--- config.mk ---
export PLATFORM = ihp-sg13g2
export DESIGN_NAME = mips_seq_ctrl
export DESIGN_NICKNAME = d
export VERILOG_FILES = /design/src/rtl/mips_seq_ctrl.sv
export SDC_FILE = /design/constraint.sdc
export NUM_CORES = 1
export LEC_CHECK = 0
export ABC_CLOCK_PERIOD_IN_PS = 1300
export CAP_MARGIN = 10
export CORE_MARGIN = 18
export CORE_UTILIZATION = 62
export CTS_BUF_LIST = sg13g2_buf_4
export CTS_CLUSTER_SIZE = 7
export DETAILED_ROUTE_END_ITERATION = 7
export DONT_BUFFER_PORTS = 1
export HOLD_SLACK_MARGIN = 0.03
export PLACE_DENSITY = 0.82
export SYNTH_ARGS = -nofsm -noshare
export SYNTH_HDL_FRONTEND = slang
export SYNTH_SLANG_ARGS = --single-unit
--- constraint.sdc ---
create_clock -name clk -period 1.3 [get_ports clk]
set_input_delay 0.26 -clock clk [delete_from_list [all_inputs] [get_ports clk]]
set_output_delay 0.26 -clock clk [all_outputs]
set_load 0.1 [all_outputs]
--- src/rtl/mips_seq_ctrl.sv ---
// Multi-cycle FETCH/DECODE/EXEC/WB sequencer for the MIPS datapath.
// Handles instruction-memory wait states, fetch timeout, HALT and a retired-instruction count.
module mips_seq_ctrl #(
    parameter int CNT_W   = 16,
    parameter int TIMEOUT = 15
) (
    input  logic             clk,
    input  logic             reset,
    input  logic             start,
    output logic             imem_req,
    input  logic             imem_ack,
    input  logic [31:0]      instr_in,
    output logic             ir_load,
    output logic             pc_en,
    output logic             reg_write,
    output logic             alu_src,
    output logic             wb_sel,
    output logic             busy,
    output logic             halted,
    output logic             fault,
    output logic             illegal,
    output logic [CNT_W-1:0] instr_count
);

    typedef enum logic [2:0] {
        S_IDLE,
        S_FETCH,
        S_DECODE,
        S_EXEC,
        S_WB,
        S_HALT,
        S_FAULT
    } state_t;

    localparam logic [7:0]       TMO_LAST = 8'(TIMEOUT - 1);
    localparam logic [CNT_W-1:0] CNT_ONE  = CNT_W'(1);
    localparam logic [CNT_W-1:0] CNT_MAX  = '1;

    localparam logic [5:0] OP_RTYPE = 6'h00;
    localparam logic [5:0] OP_SHIFT = 6'h01;
    localparam logic [5:0] OP_LDIMM = 6'h02;
    localparam logic [5:0] OP_HALT  = 6'h3F;

    state_t           state_q, state_d;
    logic [7:0]       tmo_q, tmo_d;
    logic [5:0]       opcode_q, opcode_d;
    logic             do_write_q, do_write_d;
    logic             alu_src_q, alu_src_d;
    logic             wb_sel_q, wb_sel_d;
    logic             illegal_q, illegal_d;
    logic             pc_en_q, pc_en_d;
    logic             reg_write_q, reg_write_d;
    logic             busy_q, busy_d;
    logic             halted_q, halted_d;
    logic             fault_q, fault_d;
    logic [CNT_W-1:0] count_q, count_d;

    // Only the opcode field is consumed here; the rest belongs to the datapath.
    logic unused_instr_bits;
    assign unused_instr_bits = ^instr_in[25:0];

    always_comb begin
        state_d     = state_q;
        tmo_d       = tmo_q;
        opcode_d    = opcode_q;
        do_write_d  = do_write_q;
        alu_src_d   = alu_src_q;
        wb_sel_d    = wb_sel_q;
        illegal_d   = illegal_q;
        count_d     = count_q;
        pc_en_d     = 1'b0;
        reg_write_d = 1'b0;

        case (state_q)
            S_IDLE: begin
                if (start) begin
                    state_d = S_FETCH;
                end
            end
            S_FETCH: begin
                // An ack arriving on the expiry cycle still wins over the timeout.
                if (imem_ack) begin
                    opcode_d = instr_in[31:26];
                    tmo_d    = 8'd0;
                    state_d  = S_DECODE;
                end else if (tmo_q == TMO_LAST) begin
                    tmo_d   = 8'd0;
                    state_d = S_FAULT;
                end else begin
                    tmo_d = tmo_q + 8'd1;
                end
            end
            S_DECODE: begin
                state_d = S_EXEC;
                case (opcode_q)
                    OP_RTYPE: begin
                        alu_src_d  = 1'b0;
                        wb_sel_d   = 1'b0;
                        do_write_d = 1'b1;
                    end
                    OP_SHIFT: begin
                        alu_src_d  = 1'b1;
                        wb_sel_d   = 1'b0;
                        do_write_d = 1'b1;
                    end
                    OP_LDIMM: begin
                        alu_src_d  = 1'b0;
                        wb_sel_d   = 1'b1;
                        do_write_d = 1'b1;
                    end
                    OP_HALT: begin
                        do_write_d = 1'b0;
                        state_d    = S_HALT;
                    end
                    default: begin
                        illegal_d  = 1'b1;
                        do_write_d = 1'b0;
                    end
                endcase
            end
            S_EXEC: begin
                // Strobes are registered, so they are raised for the WB cycle here.
                state_d     = S_WB;
                pc_en_d     = 1'b1;
                reg_write_d = do_write_q;
            end
            S_WB: begin
                if (count_q != CNT_MAX) begin
                    count_d = count_q + CNT_ONE;
                end
                state_d = S_FETCH;
            end
            default: begin
                state_d = state_q;
            end
        endcase

        busy_d   = (state_d == S_FETCH) || (state_d == S_DECODE) ||
                   (state_d == S_EXEC)  || (state_d == S_WB);
        halted_d = (state_d == S_HALT);
        fault_d  = (state_d == S_FAULT);
    end

    always_ff @(posedge clk or posedge reset) begin
        if (reset) begin
            state_q     <= S_IDLE;
            tmo_q       <= 8'd0;
            opcode_q    <= 6'd0;
            do_write_q  <= 1'b0;
            alu_src_q   <= 1'b0;
            wb_sel_q    <= 1'b0;
            illegal_q   <= 1'b0;
            pc_en_q     <= 1'b0;
            reg_write_q <= 1'b0;
            busy_q      <= 1'b0;
            halted_q    <= 1'b0;
            fault_q     <= 1'b0;
            count_q     <= '0;
        end else begin
            state_q     <= state_d;
            tmo_q       <= tmo_d;
            opcode_q    <= opcode_d;
            do_write_q  <= do_write_d;
            alu_src_q   <= alu_src_d;
            wb_sel_q    <= wb_sel_d;
            illegal_q   <= illegal_d;
            pc_en_q     <= pc_en_d;
            reg_write_q <= reg_write_d;
            busy_q      <= busy_d;
            halted_q    <= halted_d;
            fault_q     <= fault_d;
            count_q     <= count_d;
        end
    end

    assign imem_req    = (state_q == S_FETCH);
    assign ir_load     = imem_req & imem_ack;
    assign pc_en       = pc_en_q;
    assign reg_write   = reg_write_q;
    assign alu_src     = alu_src_q;
    assign wb_sel      = wb_sel_q;
    assign busy        = busy_q;
    assign halted      = halted_q;
    assign fault       = fault_q;
    assign illegal     = illegal_q;
    assign instr_count = count_q;

endmodule
; Word level (Yosys, flattened, before mapping)
; Index checks and enable logic that the tools add are counted.
[op_classes]
n_mux = 12
n_bitwise = 2
eq_ne = 15
addsub = 2
n_reduce_logical = 16
[op_table]
columns = op, count
row1 = $add A16 B1 Y16 const B, 1
row2 = $mux W8, 2
row3 = $ne A16 B16 Y1 const B, 1
row4 = $pmux W3 S5, 1
row5 = $eq A3 B2 Y1 const B, 4
row6 = $eq A3 B3 Y1 const B, 4
row7 = $mux W3, 4
row8 = $reduce_and A2 Y1, 5
row9 = $add A8 B1 Y8 const B, 1
row10 = $eq A8 B4 Y1 const B, 1
row11 = $eq A3 B1 Y1 const B, 2
row12 = $eq A6 B1 Y1 const B, 1
row13 = $eq A6 B2 Y1 const B, 1
row14 = $eq A6 B6 Y1 const B, 1
row15 = $logic_not A6 Y1, 1
row16 = $pmux W1 S2, 2
row17 = $reduce_bool A2 Y1, 2
row18 = $reduce_or A2 Y1, 2
row19 = $reduce_or A4 Y1, 1
row20 = $logic_not A3 Y1, 1
row21 = $logic_or A1 B1 Y1, 3
row22 = $mux W1, 3
row23 = $reduce_or A3 Y1, 1
row24 = $and A1 B1 Y1, 1
row25 = $not A1 Y1, 1
[totals]
output_inout_bits = 26
elab_cells = 60
register_bits = 42
input_bits = 36

; Longest topological paths before layout
; Gate-level depths: netlist of the first run.
[depth]
depth_word = 8
depth_mapped = 7
depth_no_buf = 6

; Least setup slack after synthesis of the first run
; OpenSTA, ideal clock, no wires.
[synth_timing]
path_kind = reg-to-reg
startpoint = reg count_q[1], in the netlist instr_count[1]
endpoint = reg count_q[9], in the netlist instr_count[9]
period_less_slack_ps = 1523
arrival_time_ps = 1385
setup_time_ps = 138
slack_ps = -223
path_stages_with_launch = 6
cell_sequence = dfrbpq_1 and4_1 nand4_1 nor3_1 nand3_1 xnor2_1
[synth_via]
elab_chain_cells = 2
[synth_lines]
columns = element, line
row1 = from (decl), 56  ; logic [CNT_W-1:0] count_q, count_d;
row2 = from (signal assigned), 172  ; count_q <= count_d;
row3 = branches (longest 2 deep; another with $add A16 B1 Y16), -
; Several ways; the timed one is not identified.
; A chain may end at the register's enable or synchronous reset.

==> results of run 1 <==
worst paths after layout:
| path | from | end | slack, ps | cells past startpoint |
|---|---|---|---|---|
| min in group asynchronous | reset | tmo_q[6] | 330 | 1 |
| max in group asynchronous | reset | instr_count[11] | 600 | 3 |
| worst max register to register | tmo_q[3] | opcode_q[2] | -110 | 8 |
| worst min register to register | do_write_q | reg_write | 280 | 1 |
| worst min-delay path | instr_in[30] | opcode_q[4] | 160 | 1 |
| worst max-delay path | tmo_q[3] | ir_load | -240 | 6 |
flip-flops by register name (all words and copies together) (netlist names), 3 cells and up:
name,count
instr_count,16
tmo_q,8
state_q,3
opcode_q,6
stage by stage:
stage	setup WS, ps	utilization (%)	instance area, µm²
6_report	-240	79.2	4230
5_1_grt	-352	79.2	4230
4_1_cts	-210	78.9	4220
3_5_place_dp	-50.0	72.9	3900
3_3_place_gp	32.0	72.9	3900
2_1_floorplan	-20.4	-	3550
layer usage:
metal	vias up	GRT usage [%]
Metal5	-	0
Metal4	0	0
Metal3	53	10.2
Metal2	694	21.1
Metal1	822	-
logic make-up after synthesis:
family / Yosys count / share of synthesized area, %
compound gates: 26 / 7.61
xor+xnor: 14 / 5.84
flops: 42 / 59.1
mux: 7 / 3.65
simple gates: 84 / 21.6
buf+inv: 12 / 2.19
worst reg2reg max path: cells and delay by family (launching register included):
family          cells  stage delay [ps]
mux                 1              150
flops               1              190
simple gates        2              290
buf+inv             3              300
compound gates      2              350
layout make-up:
cell class	count	area, µm²	area share (%)
clock buffers	9	131	3.09
clock inverters	6	32.7	0.772
inverters	11	72.6	1.72
multi-input cells	131	1410	33.2
flip-flops and latches	42	2080	49.2
repair buffers	56	504	11.9
cell usage in the layout, fill, tap and decap left out, drive strengths merged:
cell / n
a21o: 2
nor3: 5
or3: 1
buf: 65
or2: 1
nor4: 3
nor2b: 4
xnor2: 8
a22oi: 3
nand2: 18
and3: 1
xor2: 6
nand4: 5
a221oi: 2
inv: 17
and4: 5
o21ai: 11
nor2: 19
dfrbpq: 42
and2: 8
nand2b: 1
nand3b: 1
a21oi: 8
nand3: 12
mux2: 7
power groups by stage:
stage               logic [W]  registers, W  clock network [W]
floorplan            0.000607       0.00275                  0
global placement      0.00109       0.00252                  0
detailed placement    0.00114       0.00254                  0
CTS                   0.00124       0.00253           0.000566
global route          0.00139       0.00255           0.000621
finish                0.00129       0.00252           0.000547
what timing repair did:
action                     4_1_cts  5_1_grt
gates resized for setup         11        6
pin swaps                        6        3
setup endpoints to repair        1       12
setup buffers                   16        4
==> impl_metrics.csv, run 1 <==
group,metric,value,unit
sta,setup-violations-final,7,
synthesis,synth_commonest_cells,"dfrbpq_1 (42), nor2_1 (19), nand2_1 (17)",
status,violations,"setup timing",
synthesis,post-synth-top-count-cell,"dfrbpq_1",
synthesis,synth_fp_nets,221,
power_and_ir_drop,switching_power,0.00142,W
die,coreArea,5340,µm²
run,cap_violations,0,
clocking,clock_sinks,42,
power_and_ir_drop,power,0.00436,W
worst_setup_path,slowest_delay,250,ps
synthesis,synth_area_leaders,"dfrbpq_1 (59%), nor2_1 (4.0%), mux2_1 (3.6%)",
route,via_count,1569,
hold_path,hold_path_class,"in2reg",
power_and_ir_drop,cellPowerDensity,1030,nW/µm²
clocking,clock_tree.buffer_depth,2,
worst_setup_path,critical-path-top-delay-family,"compound AO/OA/AOI/OAI gates",
synthesis,synth_seq_cells,42,
die,die_area,12300,µm²
layout,stdcell_count,255,
power_and_ir_drop,p_int,0.00295,W
power_and_ir_drop,total_leakage_power,97.5,nW
clocking,clk_pin_slew,40,ps
sta,drv_fanout,0,
sta,setup_ws,-240,ps
sta,final.setup.tns,-850,ps
synthesis,yosysSeqAreaShare,59.1,%
power_and_ir_drop,switching_share,32.5,%
layout,fin_nets,287,
clocking,numCtsBuffers,9,
placement,portBuffers,0,
route,firstDrtPassIters,4,
worst_setup_path,cp-end-kind,"output pin",
route,drt_iter0_markers,125,
route,routed.top_layer,"Metal4",
die,initial_core_util,65.1,%
worst_setup_path,arrival,1280,ps
clocking,clock_latency,220,ps
worst_setup_path,path_buf_inv,2,
synthesis,synth_top_cell_area_share,59.1,%
die,rows,19,
sta,max_freq,0.649,GHz
route,via_per_inst,6.15,
die,chipHeight,111,µm
route,drt-metal2-wl,3.48,mm
route,wirelength,6.12,mm
synthesis,ys_warn_count,1,
route,drc,0,
sta,final_max_slew_viol_count,0,
sta,fin_crit,1540,ps
worst_setup_path,crit_chain,"nor2b_2 -> and4_1 -> o21ai_1 -> a221oi_1 -> buf_8 -> buf_16",
global_route,antenna_found_initial,0,
power_and_ir_drop,ir_worst_vdd,9.27,mV
sta,timing.final.crit_share,118,%
route,wire_per_inst,24.0,µm
layout,diodes,0,
placement,place_hpwl,4.66,mm
placement,place.gp.congestion,0.491,
global_route,grt_max_degree,9,
synthesis,avgSynthCellArea,18.8,µm²
power_and_ir_drop,p_comb_share,29.6,%
layout,area_delta_synth_final,21.5,%
worst_setup_path,crit_slowest_cell,"a221oi_1",
global_route,grt_pass1_vias,1592,
sta,grt_setup_unrepaired,"true",
global_route,track_usage,7.48,%
worst_setup_path,critPathLaunchType,"flip-flop",
worst_setup_path,required,1040,ps
die,io_pins,62,
synthesis,syn_area,3480,µm²
placement,placed_cells,227,
route,drtAntennaViolNets,0,
die,dieWidth,111,µm
sta,tightest_slew,506,ps
clocking,cts_tree,"done",
route,wl_metal3,2.40,mm
status,status,"finished, violations left",
power_and_ir_drop,p_seq_share,57.8,%
worst_setup_path,critPathMaxFanout,2,
route,route.metal4.wl,232,µm
sta,timing_hold_violations_final,0,
sta,hold_ws,162,ps
synthesis,postSynthCellCount,185,
global_route,overflow,0,
worst_setup_path,critPathKind,"reg2out",
sta,maxSlewHeadroom,79.8,%
clocking,h-tree-depth,3,
die,tap_cells,0,
synthesis,synth.distinct_cells,28,
synthesis,synthFlopType,"dfrbpq_1",
power_and_ir_drop,pwr-share-clk,12.5,%
sta,final.setup_skew,3.26,ps
synthesis,yosysTopAreaCell,"dfrbpq_1",
clocking,ctsHoldBuffers,0,
layout,post_route_cells_drive_above_1_share,18.4,%
clocking,cts_root_buffer,"buf_4",
layout,fillers,214,
global_route,grt_pass1_wl,10.1,mm
No activity file was read; power rests on OpenSTA's default activity.
==> run 2: changes to the inputs <==
- MAX_ROUTING_LAYER: unset -> Metal4
==> impl_metrics.csv, run 2 (synthesis results as in run 1) <==
group,metric,value,unit
run,cap_violations,0,
worst_setup_path,crit_chain,"nor2b_2 -> and4_1 -> o21ai_1 -> a221oi_1 -> buf_8 -> buf_16",
global_route,overflow,0,
layout,area_delta_synth_final,21.5,%
worst_setup_path,crit_slowest_cell,"a221oi_1",
clocking,clock_latency,220,ps
worst_setup_path,critPathLaunchType,"flip-flop",
clocking,numCtsBuffers,9,
global_route,grt_pass1_wl,10.1,mm
clocking,clock_tree.buffer_depth,2,
die,io_pins,62,
sta,hold_ws,162,ps
power_and_ir_drop,cellPowerDensity,1030,nW/µm²
route,wirelength,6.14,mm
placement,place.gp.congestion,0.608,
worst_setup_path,slowest_delay,240,ps
sta,tightest_slew,506,ps
placement,place_hpwl,4.66,mm
power_and_ir_drop,total_leakage_power,97.5,nW
layout,post_route_cells_drive_above_1_share,18.4,%
worst_setup_path,critPathMaxFanout,2,
worst_setup_path,arrival,1270,ps
layout,final_common_cell,"buf_1",
clocking,ctsHoldBuffers,0,
die,dieWidth,111,µm
route,firstDrtPassIters,4,
route,route.metal4.wl,228,µm
die,initial_core_util,65.1,%
worst_setup_path,critPathKind,"reg2out",
hold_path,worstHoldStart,"instr_in[26]",
sta,setup_ws,-233,ps
sta,drv_fanout,0,
sta,fin_crit,1530,ps
worst_setup_path,cp-end-kind,"output pin",
worst_setup_path,required,1040,ps
die,coreArea,5340,µm²
die,die_area,12300,µm²
layout,fin_nets,287,
layout,final_cell_mix,"buf_1 (46), dfrbpq_1 (28), nand2_1 (17)",
sta,timing.final.crit_share,118,%
placement,portBuffers,0,
route,drt_iter0_markers,120,
status,status,"finished, violations left",
worst_setup_path,critical-path-top-delay-family,"compound AO/OA/AOI/OAI gates",
global_route,antenna_found_initial,0,
route,drt-metal2-wl,3.54,mm
sta,final.setup_skew,4.02,ps
sta,final_max_slew_viol_count,0,
worst_setup_path,worstRegToRegCells,8,
layout,diodes,0,
power_and_ir_drop,ir_worst_vdd,9.30,mV
sta,timing_hold_violations_final,0,
route,via_per_inst,6.07,
placement,dp_slack,-50.0,ps
die,rows,19,
layout,fillers,214,
route,via_count,1549,
route,drtAntennaViolNets,0,
worst_setup_path,rr_startpoint,"tmo_q[3]",
global_route,track_usage,10.4,%
route,wl_metal3,2.37,mm
route,drc,0,
sta,setup-violations-final,7,
die,chipHeight,111,µm
power_and_ir_drop,power,0.00437,W
status,violations,"setup timing",
route,wire_per_inst,24.1,µm
sta,maxSlewHeadroom,79.8,%
worst_setup_path,r2r-end,"opcode_q[3]",
hold_path,hold_path_class,"in2reg",
clocking,clock_sinks,42,
hold_path,whs_path_depth,1,
global_route,grt_pass1_vias,1607,
global_route,grt_max_degree,9,
worst_setup_path,path_buf_inv,2,
worst_setup_path,rrSetupSlack,-100,ps
sta,max_freq,0.652,GHz
die,tap_cells,0,
clocking,cts_tree,"done",
sta,final.setup.tns,-811,ps
worst_setup_path,cp_num_cells,6,
layout,largest_reg_flops,16,
hold_path,hold_end,"opcode_q[0]",
clocking,h-tree-depth,3,
sta,grt_setup_unrepaired,"true",
clocking,clk_pin_slew,40,ps
clocking,cts_root_buffer,"buf_4",
==> run 2: area by class of cell <==
class | count | area, µm² | share of cell area [%]
clock buffers | 9 | 131 | 3.09
flip-flops and latches | 42 | 2080 | 49.2
multi-input cells | 131 | 1410 | 33.2
inverters | 11 | 72.6 | 1.72
repair buffers | 56 | 504 | 11.9
clock inverters | 6 | 32.7 | 0.772
==> run 2: worst max-delay path by stage <==
stage,to,start,slack [ps]
6_report,ir_load,tmo_q[3],-230
5_1_grt,ir_load,tmo_q[3],-350
4_1_cts,ir_load,state_q[0],-210
3_5_place_dp,ir_load,state_q[1],-50
3_3_place_gp,ir_load,state_q[2],30
2_1_floorplan,instr_count[9],instr_count[0],-20
==> run 2: stage by stage <==
step	cell area, µm²	utilization, %	cells
6_report	4230	79.2	255
3_5_place_dp	3900	72.9	227
5_1_grt	4230	79.2	255
3_3_place_gp	3900	72.9	227
4_1_cts	4220	78.9	258
2_1_floorplan	3550	-	185
==> run 2: layer usage <==
metal / GRT usage, % / vias up / share of wire, %
Metal5: - / - / 0
Metal4: 0 / 0 / 3.7
Metal3: 10.1 / 44 / 39
Metal2: 21.3 / 683 / 58
Metal1: - / 822 / -
==> run 2: power by group <==
part	internal, W	switching [W]	total, W
Combinational	0.000480	0.000813	0.00129
Clock	0.000268	0.000282	0.000550
Sequential	0.00220	0.000328	0.00253
Total	0.00295	0.00142	0.00437
==> run 2: timing repair <==
item	in CTS	in global routing
resized for setup	11	6
hold endpoints to repair	0	0
setup buffers	16	4
pin swaps	6	3
setup endpoints to repair	1	12
==> run 3: changes to the inputs <==
- ABC_AREA: unset -> 1
- CORE_UTILIZATION: 62 -> 40
- PLACE_DENSITY: 0.82 -> unset
==> impl_metrics.csv, run 3 <==
group,metric,value,unit
worst_setup_path,rr_startpoint,"instr_count[1]",
global_route,track_usage,7.36,%
route,via_count,1711,
worst_setup_path,critical_path.startpoint,"tmo_q[7]",
layout,final_common_cell,"buf_1",
synthesis,synth_area_leaders,"dfrbpq_1 (55%), nand3_1 (8.7%), nand2_1 (6.0%)",
clocking,clk_pin_slew,40,ps
global_route,overflow,0,
route,drc,0,
synthesis,ys_warn_count,1,
hold_path,hold_path_class,"in2reg",
power_and_ir_drop,ir_worst_vdd,15.6,mV
die,dieWidth,133,µm
layout,post_route_cells_drive_above_1_share,16.6,%
synthesis,avgSynthCellArea,15.5,µm²
placement,placed_cells,305,
die,tap_cells,0,
worst_setup_path,cp-end-kind,"output pin",
sta,maxSlewHeadroom,80.0,%
sta,setup-violations-final,23,
route,drt_iter0_markers,73,
global_route,antenna_found_initial,0,
power_and_ir_drop,cellPowerDensity,937,nW/µm²
synthesis,synth_seq_cells,42,
worst_setup_path,cp_common_cell,"nor2_2",
status,violations,"setup timing",
sta,setup_ws,-255,ps
placement,portBuffers,0,
die,initial_core_util,41.4,%
clocking,numCtsBuffers,9,
synthesis,synth.distinct_cells,25,
worst_setup_path,crit_slowest_cell,"dfrbpq_1",
layout,area_delta_synth_final,23.6,%
layout,largest_reg_flops,16,
sta,final.setup_skew,4.57,ps
placement,place.gp.congestion,0.590,
die,chipHeight,133,µm
sta,final_max_slew_viol_count,0,
die,io_pins,62,
sta,max_freq,0.643,GHz
clocking,cts_tree,"done",
route,firstDrtPassIters,4,
layout,fin_area,4660,µm²
layout,stdcell_count,332,
placement,placed_area,4320,µm²
clocking,clock_latency,230,ps
hold_path,worstHoldStart,"instr_in[31]",
global_route,grt_max_degree,9,
synthesis,post-synth-top-count-cell,"dfrbpq_1",
sta,fin_crit,1550,ps
sta,timing.final.crit_share,120,%
synthesis,syn_area,3770,µm²
clocking,clock_sinks,42,
worst_setup_path,critPathKind,"reg2out",
route,wire_per_inst,19.1,µm
die,die_area,17700,µm²
die,coreArea,9120,µm²
clocking,clock_tree.buffer_depth,2,
global_route,grt_pass1_wl,10.4,mm
die,rows,25,
synthesis,synth_fp_nets,279,
worst_setup_path,critPathLaunchType,"flip-flop",
route,via_per_inst,5.15,
synthesis,synth_commonest_cells,"dfrbpq_1 (42), inv_1 (40), nand3_1 (36)",
clocking,h-tree-depth,3,
sta,final.setup.tns,-3420,ps
layout,diodes,0,
status,status,"finished, violations left",
route,wirelength,6.35,mm
run,cap_violations,0,
synthesis,synthFlopType,"dfrbpq_1",
sta,hold_ws,136,ps
sta,timing_hold_violations_final,0,
placement,place_hpwl,5.04,mm
layout,final_cell_mix,"buf_1 (63), inv_1 (40), dfrbpq_1 (37)",
worst_setup_path,required,1040,ps
worst_setup_path,crit_chain,"inv_2 -> nand4_1 -> nor4_2 -> nor2_2 -> nor2_2 -> nor2_1 -> o21ai_1 -> nand3_1 -> inv_4 -> buf_16",
worst_setup_path,arrival,1290,ps
synthesis,yosysTopAreaCell,"dfrbpq_1",
route,drtAntennaViolNets,0,
sta,tightest_slew,501,ps
synthesis,yosysSeqAreaShare,54.5,%
power_and_ir_drop,total_leakage_power,300,nW
clocking,cts_root_buffer,"buf_4",
synthesis,postSynthCellCount,243,
synthesis,synth_top_cell_area_share,54.5,%
sta,grt_setup_unrepaired,"true",
layout,fin_nets,363,
worst_setup_path,slowest_delay,180,ps
global_route,grt_pass1_vias,1737,
worst_setup_path,critPathMaxFanout,3,
sta,drv_fanout,0,
==> run 3: per-layer routing <==
layer	global-route usage [%]	wire length (µm)	part of all wire, %	vias up
Metal5	-	0	0	-
Metal4	0	25	0.39	0
Metal3	8.17	2750	43	6
Metal2	13.6	3570	56	703
Metal1	-	-	-	1002
==> run 3: worst paths after layout <==
path                                  end  slack, ps  cells past startpoint
min in group asynchronous        tmo_q[2]        250                      1
max in group asynchronous     opcode_q[0]        680                      3
setup reg to reg           instr_count[3]       -210                     12
setup / recovery                  ir_load       -250                     10
hold / removal                opcode_q[5]        140                      2
hold reg to reg                 reg_write        290                      2
==> run 3: cell type report <==
type                       instances  area, µm²
multi-input combinational        156       1500
fill                             533       4450
inverter                          40        234
sequential                        42       2070
clock inverter                     7       38.1
clock buffer                       9        131
timing repair buffer              78        699
==> run 3: stage by stage <==
step           power [W]  worst slack, ps  util (%)
6_report         0.00437             -255      51.2
5_1_grt          0.00458             -374      51.2
4_1_cts          0.00439             -341      50.9
3_5_place_dp     0.00375             -230      47.4
3_3_place_gp     0.00372             -203      47.4
2_1_floorplan    0.00335             -528         -
==> run 3: cells by family (layout without fill, tap and decap cells) <==
family	after synthesis	count (layout)	share of synthesized area (%)
and+or+nand+nor	119	119	27.5
DFF	42	42	54.5
AOI/OAI and AO/OA	27	27	6.63
xor gates and xnor gates	10	10	3.85
buffers and inverters	45	134	7.55
==> run 3: worst max-delay path: cells and delay by family, from the launching register on <==
family / cells / cell delay [ps]
AOI/OAI and AO/OA: 1 / 60
DFF: 1 / 180
buffers and inverters: 3 / 190
and+or+nand+nor: 6 / 640
==> run 3: where the power goes <==
group | internal [W] | switching (W) | total [W]
Clock | 0.000270 | 0.000287 | 0.000558
Combinational | 0.000483 | 0.000780 | 0.00126
Sequential | 0.00218 | 0.000371 | 0.00255
==> run 3: timing repair <==
item	4_1_cts	5_1_grt
resized for setup	15	3
pin swaps	8	10
hold buffers	0	0
setup endpoints to repair	24	27
setup buffers	36	5
